## src/rtl/accumulator_sequencer.sv

```systemverilog
// rtl/accumulator_sequencer.sv - fetch/decode/execute controller for the 8-bit accumulator CPU
// Owns PC/AR/IR/AC/E and drives the shared synchronous memory and external adder.
module accumulator_sequencer #(
    parameter int ADDR_W = 5,
    parameter int DATA_W = 8
) (
    input  logic              clk,
    input  logic              rst,
    input  logic              start,
    input  logic [ADDR_W-1:0] start_pc,
    output logic [ADDR_W-1:0] mem_addr,
    output logic              mem_we,
    output logic [DATA_W-1:0] mem_wdata,
    input  logic [DATA_W-1:0] mem_rdata,
    output logic [DATA_W-1:0] add_a,
    output logic [DATA_W-1:0] add_b,
    output logic              add_cin,
    input  logic [DATA_W-1:0] add_sum,
    input  logic              add_cout,
    output logic [DATA_W-1:0] ac,
    output logic              e,
    output logic [ADDR_W-1:0] pc,
    output logic              busy,
    output logic              halted,
    output logic              instr_done
);

    typedef enum logic [2:0] {
        S_IDLE, S_FETCH, S_DECODE, S_INDIR, S_INDIR_W, S_OPRD, S_EXEC, S_HALT
    } state_t;

    localparam logic [1:0] OP_ADD = 2'b00;
    localparam logic [1:0] OP_DBL = 2'b01;
    localparam logic [1:0] OP_LDA = 2'b10;
    localparam logic [1:0] OP_HLT = 2'b11;

    state_t            r_state;
    logic [ADDR_W-1:0] r_pc;
    logic [ADDR_W-1:0] r_ar;
    logic [1:0]        r_ir_op;
    logic [DATA_W-1:0] r_ac;
    logic              r_e;

    logic [1:0]        w_dec_op;
    logic              w_dec_ind;
    logic              w_dbl_write;

    assign w_dec_op    = mem_rdata[DATA_W-2 -: 2];
    assign w_dec_ind   = mem_rdata[DATA_W-1];
    assign w_dbl_write = (r_state == S_EXEC) && (r_ir_op == OP_DBL);

    // Memory and adder controls decode straight from state so a reset drops them at once.
    always_comb begin
        mem_addr = r_pc;
        case (r_state)
            S_INDIR, S_OPRD, S_EXEC: mem_addr = r_ar;
            default:                 mem_addr = r_pc;
        endcase
    end

    assign mem_we     = w_dbl_write;
    assign mem_wdata  = w_dbl_write ? {mem_rdata[DATA_W-2:0], 1'b0} : '0;
    assign add_a      = r_ac;
    assign add_b      = mem_rdata;
    assign add_cin    = 1'b0;
    assign ac         = r_ac;
    assign e          = r_e;
    assign pc         = r_pc;
    assign busy       = (r_state != S_IDLE) && (r_state != S_HALT);
    assign halted     = (r_state == S_HALT);
    assign instr_done = (r_state == S_EXEC) || ((r_state == S_DECODE) && (w_dec_op == OP_HLT));

    always_ff @(posedge clk or posedge rst) begin
        if (rst) begin
            r_state <= S_IDLE;
            r_pc    <= '0;
            r_ar    <= '0;
            r_ir_op <= OP_ADD;
            r_ac    <= '0;
            r_e     <= 1'b0;
        end else begin
            case (r_state)
                S_IDLE, S_HALT: begin
                    if (start) begin
                        r_pc    <= start_pc;
                        r_state <= S_FETCH;
                    end
                end
                S_FETCH: r_state <= S_DECODE;
                S_DECODE: begin
                    // Only the opcode field of IR is needed once decode has routed the instruction.
                    r_ir_op <= w_dec_op;
                    r_ar    <= mem_rdata[ADDR_W-1:0];
                    r_pc    <= r_pc + {{(ADDR_W-1){1'b0}}, 1'b1};
                    if (w_dec_op == OP_HLT)
                        r_state <= S_HALT;
                    else if (w_dec_ind)
                        r_state <= S_INDIR;
                    else
                        r_state <= S_OPRD;
                end
                S_INDIR: r_state <= S_INDIR_W;
                S_INDIR_W: begin
                    r_ar    <= mem_rdata[ADDR_W-1:0];
                    r_state <= S_OPRD;
                end
                S_OPRD: r_state <= S_EXEC;
                S_EXEC: begin
                    case (r_ir_op)
                        OP_ADD: begin
                            r_ac <= add_sum;
                            r_e  <= add_cout;
                        end
                        OP_LDA:  r_ac <= mem_rdata;
                        OP_DBL:  r_e  <= mem_rdata[DATA_W-1];
                        default: r_ac <= r_ac;
                    endcase
                    r_state <= S_FETCH;
                end
                default: r_state <= S_IDLE;
            endcase
        end
    end

endmodule

```

## config.mk

```make
export PLATFORM = ihp-sg13g2
export DESIGN_NAME = accumulator_sequencer
export DESIGN_NICKNAME = d
export VERILOG_FILES = /design/src/rtl/accumulator_sequencer.sv
export SDC_FILE = /design/constraint.sdc
export NUM_CORES = 1
export LEC_CHECK = 0
export ABC_AREA = 1
export ABC_CLOCK_PERIOD_IN_PS = 1920
export BUFFER_PORTS_ARGS = -buffer_cell sg13g2_buf_2
export CELL_PAD_IN_SITES_DETAIL_PLACEMENT = 1
export CELL_PAD_IN_SITES_GLOBAL_PLACEMENT = 1
export CORE_MARGIN = 22
export CORE_UTILIZATION = 38
export DETAILED_ROUTE_END_ITERATION = 8
export PLACE_DENSITY_LB_ADDON = 0.12
export SETUP_SLACK_MARGIN = 0.02
export SKIP_LAST_GASP = 1
export SYNTH_ARGS = -nofsm -noshare
export SYNTH_HDL_FRONTEND = slang
export SYNTH_SLANG_ARGS = --single-unit
export TNS_END_PERCENT = 10
```

## constraint.sdc

```tcl
create_clock -name clk -period 1.92 [get_ports clk]
set_input_delay 0.096 -clock clk [delete_from_list [all_inputs] [get_ports clk]]
set_output_delay 0.096 -clock clk [all_outputs]
set_load 0.05 [all_outputs]
```

## ihp-sg13g2_excerpts/config.mk

```make
# Some lines of ihp-sg13g2/config.mk
# A value set with ?= is a default, which the design's own settings replace.
export DONT_USE_CELLS += \
sg13g2_lgcp_1 \
sg13g2_sighold \
sg13g2_slgcp_1 \
sg13g2_dfrbp_2
export IO_PLACER_V ?= Metal2
export IO_PLACER_H ?= Metal3
export CORE_MARGIN ?= 17.5
export PLACE_DENSITY ?= 0.65
export MIN_ROUTING_LAYER    ?= Metal2
export MAX_ROUTING_LAYER    ?= Metal5
```

## ihp-sg13g2_excerpts/tech.lef

```lef
# Some lines of ihp-sg13g2/lef/sg13g2_tech.lef
LAYER Metal1
  TYPE ROUTING ;
  DIRECTION HORIZONTAL ;
  PITCH 0.42 ;
  WIDTH 0.16 ;
END Metal1
LAYER Metal2
  TYPE ROUTING ;
  DIRECTION VERTICAL ;
  PITCH 0.48 ;
  WIDTH 0.20 ;
END Metal2
LAYER Metal3
  TYPE ROUTING ;
  DIRECTION HORIZONTAL ;
  PITCH 0.42 ;
  WIDTH 0.20 ;
END Metal3
LAYER Metal4
  TYPE ROUTING ;
  DIRECTION VERTICAL ;
  PITCH 0.48 ;
  WIDTH 0.20 ;
END Metal4
LAYER Metal5
  TYPE ROUTING ;
  DIRECTION HORIZONTAL ;
  PITCH 0.42 ;
  WIDTH 0.20 ;
END Metal5
# Some lines of ihp-sg13g2/lef/sg13g2_stdcell.lef
SITE CoreSite
  CLASS CORE ;
  SIZE 0.48 BY 3.78 ;
END CoreSite
```

## ihp-sg13g2_excerpts/setRC.tcl

```tcl
# Some lines of ihp-sg13g2/setRC.tcl
# Resistance in kohm and capacitance in pF, per um of wire. Final timing uses extracted values instead.
set_layer_rc -layer Metal2 -resistance 2.53519E-03 -capacitance 1.69121E-04
set_layer_rc -layer Metal3 -resistance 1.54329E-03 -capacitance 1.82832E-04
set_layer_rc -layer Metal4 -resistance 6.31424E-04 -capacitance 1.66454E-04
set_layer_rc -layer Metal5 -resistance 6.84051E-04 -capacitance 8.57431E-05
set_wire_rc -signal -resistance 2.07259E-03 -capacitance 1.73072E-04
set_wire_rc -clock -resistance 2.48603E-03 -capacitance 1.44812E-04
```

## ihp-sg13g2_excerpts/cells.lib

```liberty
/* Parts of the Liberty data used for synthesis and timing (excerpt, values as in the source). It
   holds, for a selection of cell families, the type with the most total area after synthesis of the
   first run. It also covers part of the worst setup path after synthesis of the first run. Some of
   that path's arcs have their delay table, with only the index points near the path's slews and
   loads. Everything else is left out. */
/* ihp-sg13g2/lib/sg13g2_stdcell_typ_1p20V_25C.lib */
library (sg13g2_stdcell_typ_1p20V_25C) {
  delay_model : table_lookup;
  capacitive_load_unit (1,pf);
  leakage_power_unit : "1pW";
  time_unit : "1ns";
  voltage_unit : "1V";
  nom_temperature : 25;
  nom_voltage : 1.2;
  operating_conditions (sg13g2_stdcell_typ_1p20V_25C) {
    process : 1;
    temperature : 25;
    voltage : 1.2;
  }
  lu_table_template (TIMING_DELAY_7x7ds1) {
    variable_1 : input_net_transition;
    variable_2 : total_output_net_capacitance;
  }
  cell (sg13g2_dfrbpq_1) {
    area : 48.9888;
    cell_leakage_power : 510.516;
    pin (Q) {
      direction : "output";
      function : "IQ";
      timing () {
        related_pin : "CLK";
        timing_sense : non_unate;
        timing_type : rising_edge;
        cell_rise (TIMING_DELAY_7x7ds1) {
          index_1 ("0.0186, 0.0966");
          index_2 ("0.001, 0.0234, 0.039, 0.0648");
          values ( \
            "0.156312, 0.221556, 0.264872, 0.336742", \
            "0.193883, 0.259702, 0.303134, 0.374646" \
          );
        }
      }
    }
    pin (CLK) {
      direction : "input";
      capacitance : 0.00276968;
      rise_capacitance : 0.00296935;
      fall_capacitance : 0.00253673;
    }
    pin (D) {
      direction : "input";
      capacitance : 0.00141962;
      rise_capacitance : 0.00140953;
      fall_capacitance : 0.00142972;
    }
    pin (RESET_B) {
      direction : "input";
      capacitance : 0.00508666;
      rise_capacitance : 0.00509659;
      fall_capacitance : 0.00507838;
    }
    ff (IQ,IQN) {
      clear : "RESET_B'";
      clocked_on : "CLK";
      next_state : "D";
    }
  }
  cell (sg13g2_inv_1) {
    area : 5.4432;
    pin (Y) {
      direction : "output";
      function : "!(A)";
      timing () {
        related_pin : "A";
        timing_sense : negative_unate;
        timing_type : combinational;
        cell_fall (TIMING_DELAY_7x7ds1) {
          index_1 ("0.3294, 0.6408");
          index_2 ("0.001, 0.0234");
          values ( \
            "0.0639681, 0.20284", \
            "0.0825663, 0.278092" \
          );
        }
      }
    }
    pin (A) {
      direction : "input";
      capacitance : 0.00286745;
      rise_capacitance : 0.0029192;
      fall_capacitance : 0.00281571;
    }
  }
  cell (sg13g2_inv_2) {
    area : 7.2576;
    pin (Y) {
      direction : "output";
      function : "!(A)";
      timing () {
        related_pin : "A";
        timing_sense : negative_unate;
        timing_type : combinational;
        cell_fall (TIMING_DELAY_7x7ds1) {
          index_1 ("0.0186, 0.0966");
          index_2 ("0.001, 0.0468");
          values ( \
            "0.0173028, 0.0716669", \
            "0.0342181, 0.117249" \
          );
        }
      }
    }
    pin (A) {
      direction : "input";
      capacitance : 0.00567488;
      rise_capacitance : 0.0057764;
      fall_capacitance : 0.00557335;
    }
  }
  cell (sg13g2_nand2_1) {
    area : 7.2576;
    cell_leakage_power : 81.2456;
    pin (Y) {
      direction : "output";
      function : "!(A*B)";
    }
    pin (A) {
      direction : "input";
      capacitance : 0.00288593;
      rise_capacitance : 0.00292764;
      fall_capacitance : 0.00284422;
    }
    pin (B) {
      direction : "input";
      capacitance : 0.00297812;
      rise_capacitance : 0.00309603;
      fall_capacitance : 0.0028602;
    }
  }
  cell (sg13g2_nand2_2) {
    area : 10.8864;
    pin (Y) {
      direction : "output";
      function : "!(A*B)";
      timing () {
        related_pin : "B";
        timing_sense : negative_unate;
        timing_type : combinational;
        cell_fall (TIMING_DELAY_7x7ds1) {
          index_1 ("0.0186, 0.0966, 0.174, 0.3294");
          index_2 ("0.001, 0.0468");
          values ( \
            "0.0335398, 0.133185", \
            "0.0573555, 0.170153", \
            "0.0707263, 0.201703", \
            "0.0874377, 0.253501" \
          );
        }
      }
    }
    pin (A) {
      direction : "input";
      capacitance : 0.00559162;
      rise_capacitance : 0.00568422;
      fall_capacitance : 0.00549903;
    }
    pin (B) {
      direction : "input";
      capacitance : 0.00571313;
      rise_capacitance : 0.00595231;
      fall_capacitance : 0.00547395;
    }
  }
  cell (sg13g2_nor2_1) {
    area : 7.2576;
    cell_leakage_power : 82.9235;
    pin (Y) {
      direction : "output";
      function : "!(A+B)";
      timing () {
        related_pin : "B";
        timing_sense : negative_unate;
        timing_type : combinational;
        cell_rise (TIMING_DELAY_7x7ds1) {
          index_1 ("0.0186, 0.0966, 0.174");
          index_2 ("0.0234, 0.039, 0.0648");
          values ( \
            "0.167884, 0.257977, 0.406183", \
            "0.203188, 0.293381, 0.442158", \
            "0.236449, 0.327929, 0.476635" \
          );
        }
      }
    }
    pin (A) {
      direction : "input";
      capacitance : 0.00304068;
      rise_capacitance : 0.00301218;
      fall_capacitance : 0.00306918;
    }
    pin (B) {
      direction : "input";
      capacitance : 0.00291906;
      rise_capacitance : 0.00299277;
      fall_capacitance : 0.00284534;
    }
  }
  cell (sg13g2_nor2_2) {
    area : 10.8864;
    pin (Y) {
      direction : "output";
      function : "!(A+B)";
      timing () {
        related_pin : "B";
        timing_sense : negative_unate;
        timing_type : combinational;
        cell_rise (TIMING_DELAY_7x7ds1) {
          index_1 ("0.0186, 0.0966");
          index_2 ("0.001, 0.0234");
          values ( \
            "0.0310609, 0.0993172", \
            "0.0515849, 0.133242" \
          );
        }
      }
    }
    pin (A) {
      direction : "input";
      capacitance : 0.00580332;
      rise_capacitance : 0.0057576;
      fall_capacitance : 0.00584904;
    }
    pin (B) {
      direction : "input";
      capacitance : 0.00560432;
      rise_capacitance : 0.00575112;
      fall_capacitance : 0.00545751;
    }
  }
}
```

Use of the excerpt's cells after synthesis of the first run
instances and area
  cell              number  area of all instances (um2)
  dfrbpq_1          24      1,175.7
  nor2_1            29      210.5
  nand2_1           24      174.2
  inv_1             23      125.2
  nand2_2           6       65.3
  nor2_2            4       43.5
  inv_2             1       7.3
  other types (15)  87      800.2
  total             198     2,601.8

Cell delays on the worst setup path before layout of the first run
OpenSTA, ideal clock, no wires.

start of the path
  path kind = register to output
  launch clock arrival = 0.0000 ns

arc by arc
  cell      pins    transitions  slew at the input (ns)  fanout  output load (pF)  cell delay (ns)  arrival at the output (ns)
  dfrbpq_1  CLK->Q  rise->rise   0.0000                  4       0.0235            0.2126           0.2126
  nand2_2   B->Y    rise->fall   0.1034                  4       0.0140            0.0911           0.3037
  nor2_2    B->Y    fall->rise   0.0647                  1       0.0058            0.0594           0.3632
  inv_2     A->Y    rise->fall   0.0501                  4       0.0166            0.0466           0.4098
  nor2_1    B->Y    fall->rise   0.0363                  2       0.0529            0.3460           0.7558
  inv_1     A->Y    rise->fall   0.4443                  7       0.0199            0.2058           0.9616
  nor2_1    B->Y    fall->rise   0.1517                  1       0.0500            0.3814           1.3430

at the end point
  arrival time = 1.3430 ns
  data required time = 1.8240 ns
  path slack = 0.4810 ns

==> results of run 1 <==
==> stage by stage <==
| stage | worst slack, ns | cell area [um2] | std cells | power [mW] | hold slack [ns] |
|---|---|---|---|---|---|
| 2_1_floorplan | 0.4810 | 2609 | 199 | 2.186 | 0.1954 |
| 6_report | 0.6748 | 3226 | 264 | 2.757 | 0.08578 |
| 3_3_place_gp | 0.9140 | 3153 | 259 | 2.572 | 0.2830 |
| 4_1_cts | 0.6409 | 3226 | 264 | 2.800 | 0.07953 |
| 3_5_place_dp | 0.8586 | 3153 | 259 | 2.597 | 0.2813 |
| 5_1_grt | 0.5309 | 3226 | 264 | 2.937 | 0.07541 |
==> kinds of logic (layout without fill, tap and decap cells) <==
kind of cell,count (synthesis),after routing
AOI/OAI and AO/OA,38,38
xor gates and xnor gates,2,2
buffers and inverters,46,111
DFF,24,24
other,1,2
and+or+nand+nor,87,87
==> layer usage <==
layer	vias to the layer above	part of all wire, %	track usage, %
Metal1	765	-	-
Metal4	0	0.047	0
Metal3	2	45	8.808
Metal2	574	55	13.80
Metal5	-	0	0
==> report_power, final <==
| part | internal (mW) | switching [mW] | total, mW |
|---|---|---|---|
| registers | 0.994 | 0.134 | 1.13 |
| logic | 0.407 | 1.02 | 1.43 |
| clock network | 0.0960 | 0.103 | 0.199 |
==> worst max-delay path by stage <==
stage                      startpoint      endpoint  slack, ns  cells past startpoint
2_1_floorplan  r_state[1]$_DFFE_PP0P_  mem_wdata[1]       0.48                      6
3_3_place_gp   r_state[1]$_DFFE_PP0P_   mem_addr[2]       0.91                      8
3_5_place_dp   r_state[2]$_DFFE_PP0P_   mem_addr[2]       0.86                      8
4_1_cts        r_state[2]$_DFFE_PP0P_   mem_addr[2]       0.64                      8
5_1_grt        r_state[2]$_DFFE_PP0P_   mem_addr[1]       0.53                      8
6_report       r_state[2]$_DFFE_PP0P_   mem_addr[2]       0.67                      8
==> placed cells by master (no fill, tap or decap), drive strengths merged, types with 3 or more instances in the layout <==
cell    synthesis  layout
o21ai          18      18
buf            21      86
a21oi          20      20
nand3          16      16
dfrbpq         24      24
nand2          30      30
inv            25      25
nor2b           3       3
nor2           33      33
==> critical path: cells and delay by family (launching register included) <==
| kind | cells | cell delay [ns] |
|---|---|---|
| AO/OA/AOI/OAI | 1 | 0.05 |
| buffers and inverters | 3 | 0.37 |
| flip-flops | 1 | 0.24 |
| AND/OR/NAND/NOR | 4 | 0.30 |
==> flip-flops by register name (all words and copies together) (netlist names) <==
name and cells:
r_state 3, e 1, r_ar 5, pc 5
r_ir_op 2, ac 8
==> layout make-up <==
class	count	area [um2]	share of cell area, %
flip-flops and latches	24	1176	36.45
multi-input cells	127	1105	34.25
repair buffers	81	714.9	22.16
inverters	25	143.3	4.443
clock buffers	5	72.58	2.250
tie cells	2	14.52	0.4499
==> impl_metrics.csv, run 1 <==
group,metric,value,unit
cells_and_area,fillers,503,
detailed_routing,dr.pass1.iters,2,
clock_network,cts_tree,"done",
synthesis,yosys.area_share.simple,27.68,%
setup_path,reg2reg_depth,7,
synthesis,synth_commonest_cells,"29 x nor2_1, 24 x dfrbpq_1, 24 x nand2_1",
setup_path,reg2reg_from,"r_state[1]$_DFFE_PP0P_",
setup_path,path_class,"reg2out",
clock_network,cts_buffer_depth,2,
synthesis,synth_compound_area_share,13.67,%
timing,slew_headroom,91.20,%
grt,grt_util_all_layers,5.496,%
timing,hold_violations,0,
placed_design,portBuffers,70,
floorplan,start_util,39.70,%
power_and_ir_drop,p_per_area,854.7,nW/um2
floorplan,dieArea,16060,um2
detailed_routing,dr_wl_metal4,3,um
grt,grt_pass1_vias,1495,
synthesis,yosysTopAreaCell,"dfrbpq_1",
synthesis,synth.distinct_cells,22,
cells_and_area,area_delta_synth_final,23.99,%
timing,worst_slew_pin_slew,0.2206,ns
run,maxCapViolCount,0,
synthesis,synth_top_cell_area_share,45.19,%
min_path,hp-start,"mem_rdata[5]",
synthesis,synthMostInstantiatedCell,"nor2_1",
timing,skew,0.003111,ns
power_and_ir_drop,max-vdd-ir-drop,0.003976,V
cells_and_area,antennaDiodeCount,0,
min_path,hold-path-cell-count,3,
synthesis,ys.warnings.count,1,
min_path,hp-class,"in2reg",
setup_path,reg2reg_to,"ac[7]$_DFFE_PP0P_",
timing,setup_violations,0,
detailed_routing,viasPerCell,5.080,
clock_network,cts_resized,0,
floorplan,tap_cells,0,
clock_network,cts_setup_buffers,0,
setup_path,cp_slowest_cell,"dfrbpq_1",
setup_path,regToRegSetupSlack,0.94,ns
setup_path,critPathCaptureType,"output port",
detailed_routing,drtIter0Drc,30,
setup_path,cp-start-kind,"flip-flop",
clock_network,cts_sinks,24,
clock_network,postCtsHoldBufs,0,
min_path,min_to,"r_ir_op[0]$_DFFE_PP0P_",
timing,finalSetupTns,0,ns
timing,clock.fmax,0.8031,GHz
clock_network,cts_buffers,5,
synthesis,synthMuxAreaShare,0,%
synthesis,synth.area.top_cells,"dfrbpq_1 45%, nor2_1 8.1%, nand2_1 6.7%",
grt,gr-total-overflow,0,
clock_network,clk_pin_slew,0.04,ns
detailed_routing,drt-metal2-wl,3.512,mm
placed_design,place_congestion,0.5288,
clock_network,h-tree-depth,2,
clock_network,clock_latency,0.19,ns
grt,grt_pass1_wl,9.554,mm
floorplan,rows,21,
floorplan,ioPinCount,73,
cells_and_area,drive_gt1_share,34.09,%
power_and_ir_drop,power.leakage,195.2,nW
detailed_routing,drc,0,
timing,min_period,1.245,ns
setup_path,cp.required,1.82,ns
floorplan,fp.dieW,126.7,um
floorplan,coreArea,6554,um2
timing,finalMaxSlewViolations,0,
setup_path,critPathArrivalTime,1.15,ns
timing,period_share,64.85,%
detailed_routing,antenna_left,0,
detailed_routing,drt-total-wl,6.341,mm
detailed_routing,wire_per_inst,24.02,um
cells_and_area,fin_util,49.22,%
cells_and_area,fin_nets,291,
setup_path,critical_path.max_stage_delay,0.24,ns
timing,rsz0062_at_grt,"false",
synthesis,ys_seq_elements,24,
status,outcome,"complete, no violations",
setup_path,crit_chain,"nor2_1 -> inv_1 -> nand3_1 -> nand2_2 -> buf_1 -> nand2_1 -> o21ai_1 -> buf_2",
grt,antenna_found_initial,0,
floorplan,die_y,126.7,um
synthesis,syn_area_per_cell,13.14,um2
grt,grt_start_max_net_pins,9,
synthesis,synth_comb_area_leader,"simple AND/OR/NAND/NOR gates",
synthesis,synth-xor-area-share,1.116,%
detailed_routing,wl_metal3,2.825,mm
setup_path,critPathMaxFanout,6,
synthesis,seq_area_frac_synth,45.19,%
clock_network,cts-root-buf,"buf_4",
timing,drv_fanout,0,
synthesis,synth_cells,198,
synthesis,syn_area,2602,um2
detailed_routing,vias,1341,
synthesis,ys.flop_type,"dfrbpq_1",
placed_design,dp_hpwl,5.478,mm
Note: power is estimated with default switching activity, not from simulation.
==> inputs of run 2 (changes only) <==
--- a/config.mk
+++ b/config.mk
@@ -6,12 +6,12 @@
 export NUM_CORES = 1
 export LEC_CHECK = 0
 export ABC_AREA = 1
-export ABC_CLOCK_PERIOD_IN_PS = 1920
+export ABC_CLOCK_PERIOD_IN_PS = 1300
 export BUFFER_PORTS_ARGS = -buffer_cell sg13g2_buf_2
 export CELL_PAD_IN_SITES_DETAIL_PLACEMENT = 1
 export CELL_PAD_IN_SITES_GLOBAL_PLACEMENT = 1
 export CORE_MARGIN = 22
-export CORE_UTILIZATION = 38
+export CORE_UTILIZATION = 35
 export DETAILED_ROUTE_END_ITERATION = 8
 export PLACE_DENSITY_LB_ADDON = 0.12
 export SETUP_SLACK_MARGIN = 0.02
==> constraint.sdc (replaced) <==
create_clock -name clk -period 1.3 [get_ports clk]
set_input_delay 0.065 -clock clk [delete_from_list [all_inputs] [get_ports clk]]
set_output_delay 0.065 -clock clk [all_outputs]
set_load 0.05 [all_outputs]
==> impl_metrics.csv, run 2 (synthesis gave the netlist of run 1 again) <==
group,metric,value,unit
grt,antenna_found_initial,0,
timing,finalMaxSlewViolations,0,
grt,grt_start_max_net_pins,9,
timing,min_period,1.196,ns
cells_and_area,final_common_cell,"buf_2",
detailed_routing,drc,0,
clock_network,clock_latency,0.19,ns
placed_design,dp_hpwl,5.539,mm
detailed_routing,dr.pass1.iters,4,
timing,skew,0.003709,ns
setup_path,crit_chain,"nor2_1 -> inv_1 -> nand3_1 -> nand2_2 -> buf_2 -> nand2_1 -> o21ai_1 -> buf_2",
power_and_ir_drop,max-vdd-ir-drop,0.008042,V
grt,gr-usage-metal3,8.303,%
floorplan,fp.dieW,130.2,um
setup_path,path_class,"reg2out",
detailed_routing,viasPerCell,5.284,
setup_path,critPathCaptureType,"output port",
setup_path,cp-startpoint,"r_state[2]$_DFFE_PP0P_",
clock_network,cts_buffer_depth,2,
setup_path,reg2reg_depth,7,
setup_path,cp.depth,8,
setup_path,endpoint,"mem_addr[4]",
floorplan,start_util,36.41,%
clock_network,postCtsHoldBufs,0,
floorplan,tap_cells,0,
cells_and_area,largest_reg_flops,8,
power_and_ir_drop,p_per_area,1263,nW/um2
placed_design,post-place-ws,0.2481,ns
setup_path,cp-start-kind,"flip-flop",
setup_path,path_delay_family,"buffers and inverters",
power_and_ir_drop,power.leakage,233.6,nW
setup_path,critPathArrivalTime,1.13,ns
setup_path,cp.required,1.24,ns
setup_path,critPathMaxFanout,8,
min_path,hp-class,"in2reg",
cells_and_area,final_cell_mix,"70 x buf_2, 24 x nand2_1, 24 x dfrbpq_1",
grt,gr-total-overflow,0,
grt,grt_util_all_layers,5.297,%
cells_and_area,fin_nets,291,
placed_design,placedCellCount,259,
cells_and_area,antennaDiodeCount,0,
cells_and_area,area_delta_synth_final,25.73,%
setup_path,reg2reg_to,"ac[7]$_DFFE_PP0P_",
clock_network,cts_tree,"done",
detailed_routing,vias,1395,
timing,slew_headroom,89.15,%
floorplan,rows,22,
clock_network,h-tree-depth,2,
timing,worst_slew_pin_slew,0.2721,ns
detailed_routing,wire_per_inst,24.58,um
placed_design,place_congestion,0.5235,
detailed_routing,drtIter0Drc,45,
floorplan,die_y,130.2,um
clock_network,cts-root-buf,"buf_4",
floorplan,coreArea,7145,um2
detailed_routing,drt-total-wl,6.488,mm
floorplan,ioPinCount,73,
grt,grt_use_metal2,13.52,%
timing,setup_violations,0,
setup_path,regToRegSetupSlack,0.31,ns
grt,grt_pass1_wl,10.14,mm
cells_and_area,drive_gt1_share,38.26,%
grt,metal4_usage,0,%
timing,rsz0062_at_grt,"true",
timing,drv_fanout,0,
setup_path,critical_path.max_stage_delay,0.24,ns
timing,clock.fmax,0.8362,GHz
status,outcome,"complete, no violations",
timing,period_share,92.00,%
setup_path,path_common_cell,"buf_2",
grt,grt_pass1_vias,1524,
setup_path,critPathBufInv,3,
timing,layout_setup_ws,0.1041,ns
placed_design,portBuffers,70,
floorplan,dieArea,16960,um2
cells_and_area,fin_cells,264,
clock_network,cts_sinks,24,
detailed_routing,antenna_left,0,
run,maxCapViolCount,0,
setup_path,reg2reg_from,"r_state[1]$_DFFE_PP0P_",
clock_network,clk_pin_slew,0.05,ns
timing,hold_violations,0,
grt,busiest_layer,"Metal2",
clock_network,cts_buffers,5,
setup_path,cp_slowest_cell,"dfrbpq_1",
==> run 2: cell types whose count changed in the layout (fill, tap and decap cells not counted) <==
cell    delta
buf_1      -2
inv_1      -1
buf_4      +2
nor2_2     +8
inv_2      +1
nor2_1     -8
==> run 2: layout make-up <==
class | instances | area (um2)
clock buffers | 5 | 72.58
inverters | 25 | 145.2
repair buffers | 81 | 729.4
tie cells | 2 | 14.52
multi-input cells | 127 | 1134
flip-flops and latches | 24 | 1176
fillers | 542 | 3874
==> run 2: worst min-delay path by stage <==
stage                      start                endpoint  slack (ns)  cells past startpoint
floorplan           mem_rdata[5]  r_ir_op[0]$_DFFE_PP0P_        0.16                      2
global placement    mem_rdata[5]  r_ir_op[0]$_DFFE_PP0P_        0.26                      3
detailed placement  mem_rdata[5]  r_ir_op[0]$_DFFE_PP0P_        0.26                      3
CTS                 mem_rdata[5]  r_ir_op[0]$_DFFE_PP0P_        0.06                      3
global route        mem_rdata[5]  r_ir_op[0]$_DFFE_PP0P_        0.06                      3
finish              mem_rdata[5]  r_ir_op[0]$_DFFE_PP0P_        0.06                      3
==> run 2: report_power, final <==
part	switching [mW]	internal (mW)
clock network	0.158	0.142
registers	0.201	1.47
logic	1.53	0.633
total	1.89	2.24
==> run 2: worst register-to-register path, stage delays in order (launching register included) <==
cell and delay [ns]:
dfrbpq_1 0.24, nand2_2 0.10, nor2_2 0.07, inv_2 0.06, nor2_2 0.12, buf_1 0.17, nor2_1 0.06, a21oi_1 0.06
==> run 2: metrics by stage <==
stage / TNS, ns / hold slack, ns / area (um2) / utilization [%] / total power [mW]
floorplan: 0 / 0.1644 / 2638 / - / 3.236
global placement: 0 / 0.2567 / 3184 / 44.57 / 3.818
detailed placement: 0 / 0.2638 / 3184 / 44.57 / 3.846
CTS: 0 / 0.05727 / 3257 / 45.58 / 4.149
global route: -0.0001270 / 0.06269 / 3271 / 45.78 / 4.387
finish: 0 / 0.06217 / 3271 / 45.78 / 4.131
==> run 2: per-layer routing <==
metal	vias to the layer above	wire [um]
Metal1	765	-
Metal2	626	3617
Metal3	4	2827
Metal4	0	42
Metal5	-	0
==> run 2: repair_timing <==
action                     CTS  global route
setup buffers                0             0
setup endpoints to repair    0            12
gates resized for setup      0             4
==> inputs of run 3 (changes only) <==
--- a/config.mk
+++ b/config.mk
@@ -13,7 +13,9 @@
 export CORE_MARGIN = 22
 export CORE_UTILIZATION = 35
 export DETAILED_ROUTE_END_ITERATION = 8
+export GPL_TIMING_DRIVEN = 0
 export PLACE_DENSITY_LB_ADDON = 0.12
+export RECOVER_POWER = 100
 export SETUP_SLACK_MARGIN = 0.02
 export SKIP_LAST_GASP = 1
 export SYNTH_ARGS = -nofsm -noshare
==> impl_metrics.csv, run 3 (synthesis gave the netlist of run 1 again) <==
group,metric,value,unit
status,outcome,"complete, no violations",
setup_path,reg2reg_from,"r_state[1]$_DFFE_PP0P_",
clock_network,clock_latency,0.19,ns
timing,period_share,89.15,%
timing,layout_setup_ws,0.1410,ns
grt,grt_util_all_layers,5.619,%
cells_and_area,final_cell_mix,"65 x buf_1, 35 x buf_2, 30 x nor2_1",
clock_network,cts_tree,"done",
power_and_ir_drop,power.leakage,224.2,nW
setup_path,critPathMaxFanout,8,
detailed_routing,wire_per_inst,24.46,um
placed_design,placedCellCount,280,
floorplan,fp.dieW,130.2,um
detailed_routing,drtIter0Drc,47,
setup_path,critPathArrivalTime,1.09,ns
min_path,hp-class,"in2reg",
floorplan,die_y,130.2,um
timing,finalMaxSlewViolations,0,
cells_and_area,area_delta_synth_final,27.61,%
clock_network,clk_pin_slew,0.05,ns
detailed_routing,viasPerCell,5.098,
cells_and_area,largest_reg_flops,8,
clock_network,cts_setup_buffers,0,
clock_network,cts_sinks,24,
clock_network,h-tree-depth,2,
setup_path,regToRegSetupSlack,0.15,ns
timing,min_period,1.159,ns
placed_design,dp_hpwl,6.048,mm
cells_and_area,fin_nets,312,
clock_network,cts_buffer_depth,2,
timing,rsz0062_at_grt,"false",
floorplan,ioPinCount,73,
grt,antenna_found_initial,0,
setup_path,path_class,"reg2out",
detailed_routing,dr.pass1.iters,4,
setup_path,cp-start-kind,"flip-flop",
grt,grt_start_max_net_pins,9,
clock_network,cts_buffers,5,
grt,gr-total-overflow,0,
setup_path,cp.required,1.24,ns
timing,slew_headroom,90.07,%
placed_design,place_congestion,0.5269,
floorplan,rows,22,
floorplan,start_util,36.41,%
power_and_ir_drop,p_per_area,1235,nW/um2
power_and_ir_drop,max-vdd-ir-drop,0.009160,V
detailed_routing,wl_metal3,3.140,mm
cells_and_area,fin_util,46.47,%
timing,hold_violations,0,
floorplan,coreArea,7145,um2
placed_design,post-place-ws,0.1263,ns
cells_and_area,fin_cells,285,
cells_and_area,final_common_cell,"buf_1",
floorplan,dieArea,16960,um2
timing,setup_violations,0,
detailed_routing,antenna_left,0,
grt,grt_pass1_wl,10.53,mm
detailed_routing,drc,0,
timing,holdWs,0.05737,ns
clock_network,cts-root-buf,"buf_4",
cells_and_area,drive_gt1_share,18.95,%
placed_design,portBuffers,70,
cells_and_area,antennaDiodeCount,0,
run,maxCapViolCount,0,
grt,grt_pass1_vias,1548,
timing,drv_fanout,0,
timing,worst_slew_pin_slew,0.2490,ns
setup_path,reg2reg_depth,8,
detailed_routing,drt-total-wl,6.970,mm
setup_path,endpoint,"mem_addr[4]",
detailed_routing,drt-metal2-wl,3.757,mm
setup_path,cp-startpoint,"r_state[1]$_DFFE_PP0P_",
timing,finalSetupTns,0,ns
detailed_routing,vias,1453,
setup_path,critPathCaptureType,"output port",
floorplan,tap_cells,0,
timing,clock.fmax,0.8628,GHz
setup_path,reg2reg_to,"ac[5]$_DFFE_PP0P_",
timing,skew,0.003586,ns
detailed_routing,dr_wl_metal4,71,um
## run 3: cell types whose count changed in the layout (fill, tap and decap cells not counted), sizes merged
cell | before | now
buf | 86 | 107
## run 3: what timing repair did
action	4_1_cts	5_1_grt
resized for setup	3	3
hold buffers	0	0
endpoints found under the setup margin	3	16
cloned	0	0
endpoints found under the hold margin	0	0
## run 3: metal layers
metal | vias up | global-route usage [%] | part of all wire (%)
Metal5 | - | 0 | 0
Metal1 | 803 | - | -
Metal3 | 8 | 9.000 | 45
Metal2 | 642 | 14.09 | 54
Metal4 | 0 | 0 | 1.0
## run 3: worst max-delay path, cell delays in order, from the launching register on
cell and delay, ns:
dfrbpq_2 0.22, nor2_1 0.05, inv_1 0.06, nand3_1 0.09, nand2_2 0.07, buf_4 0.12
nand2_1 0.05, o21ai_1 0.05, buf_2 0.17
## run 3: stage by stage
stage	cell area (um2)	power (mW)
after global routing	3320	4.354
after floorplan	2638	3.236
after global placement	3273	3.852
after detailed placement	3353	3.941
final	3320	4.100
after CTS	3438	4.276
## run 3: how the worst min path moves through the flow
stage               cells past startpoint  slack [ns]                endpoint          from
floorplan                               2        0.16  r_ir_op[0]$_DFFE_PP0P_  mem_rdata[5]
global placement                        3        0.26  r_ir_op[0]$_DFFE_PP0P_  mem_rdata[5]
detailed placement                      3        0.26  r_ir_op[0]$_DFFE_PP0P_  mem_rdata[5]
CTS                                     3        0.05  r_ir_op[0]$_DFFE_PP0P_  mem_rdata[5]
global route                            3        0.06  r_ir_op[0]$_DFFE_PP0P_  mem_rdata[5]
finish                                  3        0.06  r_ir_op[0]$_DFFE_PP0P_  mem_rdata[5]
## run 3: final cells by class
class,instances,area [um2]
timing repair buffer,81,658.6
sequential,24,1179
fill,569,3825
buffer,21,168.7
tie,2,14.52
multi-input combinational,127,1083
clock buffer,5,72.58
inverter,25,143.3
## run 3: power breakdown
group / switching, mW / internal (mW) / total (mW)
clock: 0.159 / 0.142 / 0.301
sequential: 0.192 / 1.47 / 1.66
combinational: 1.56 / 0.578 / 2.13
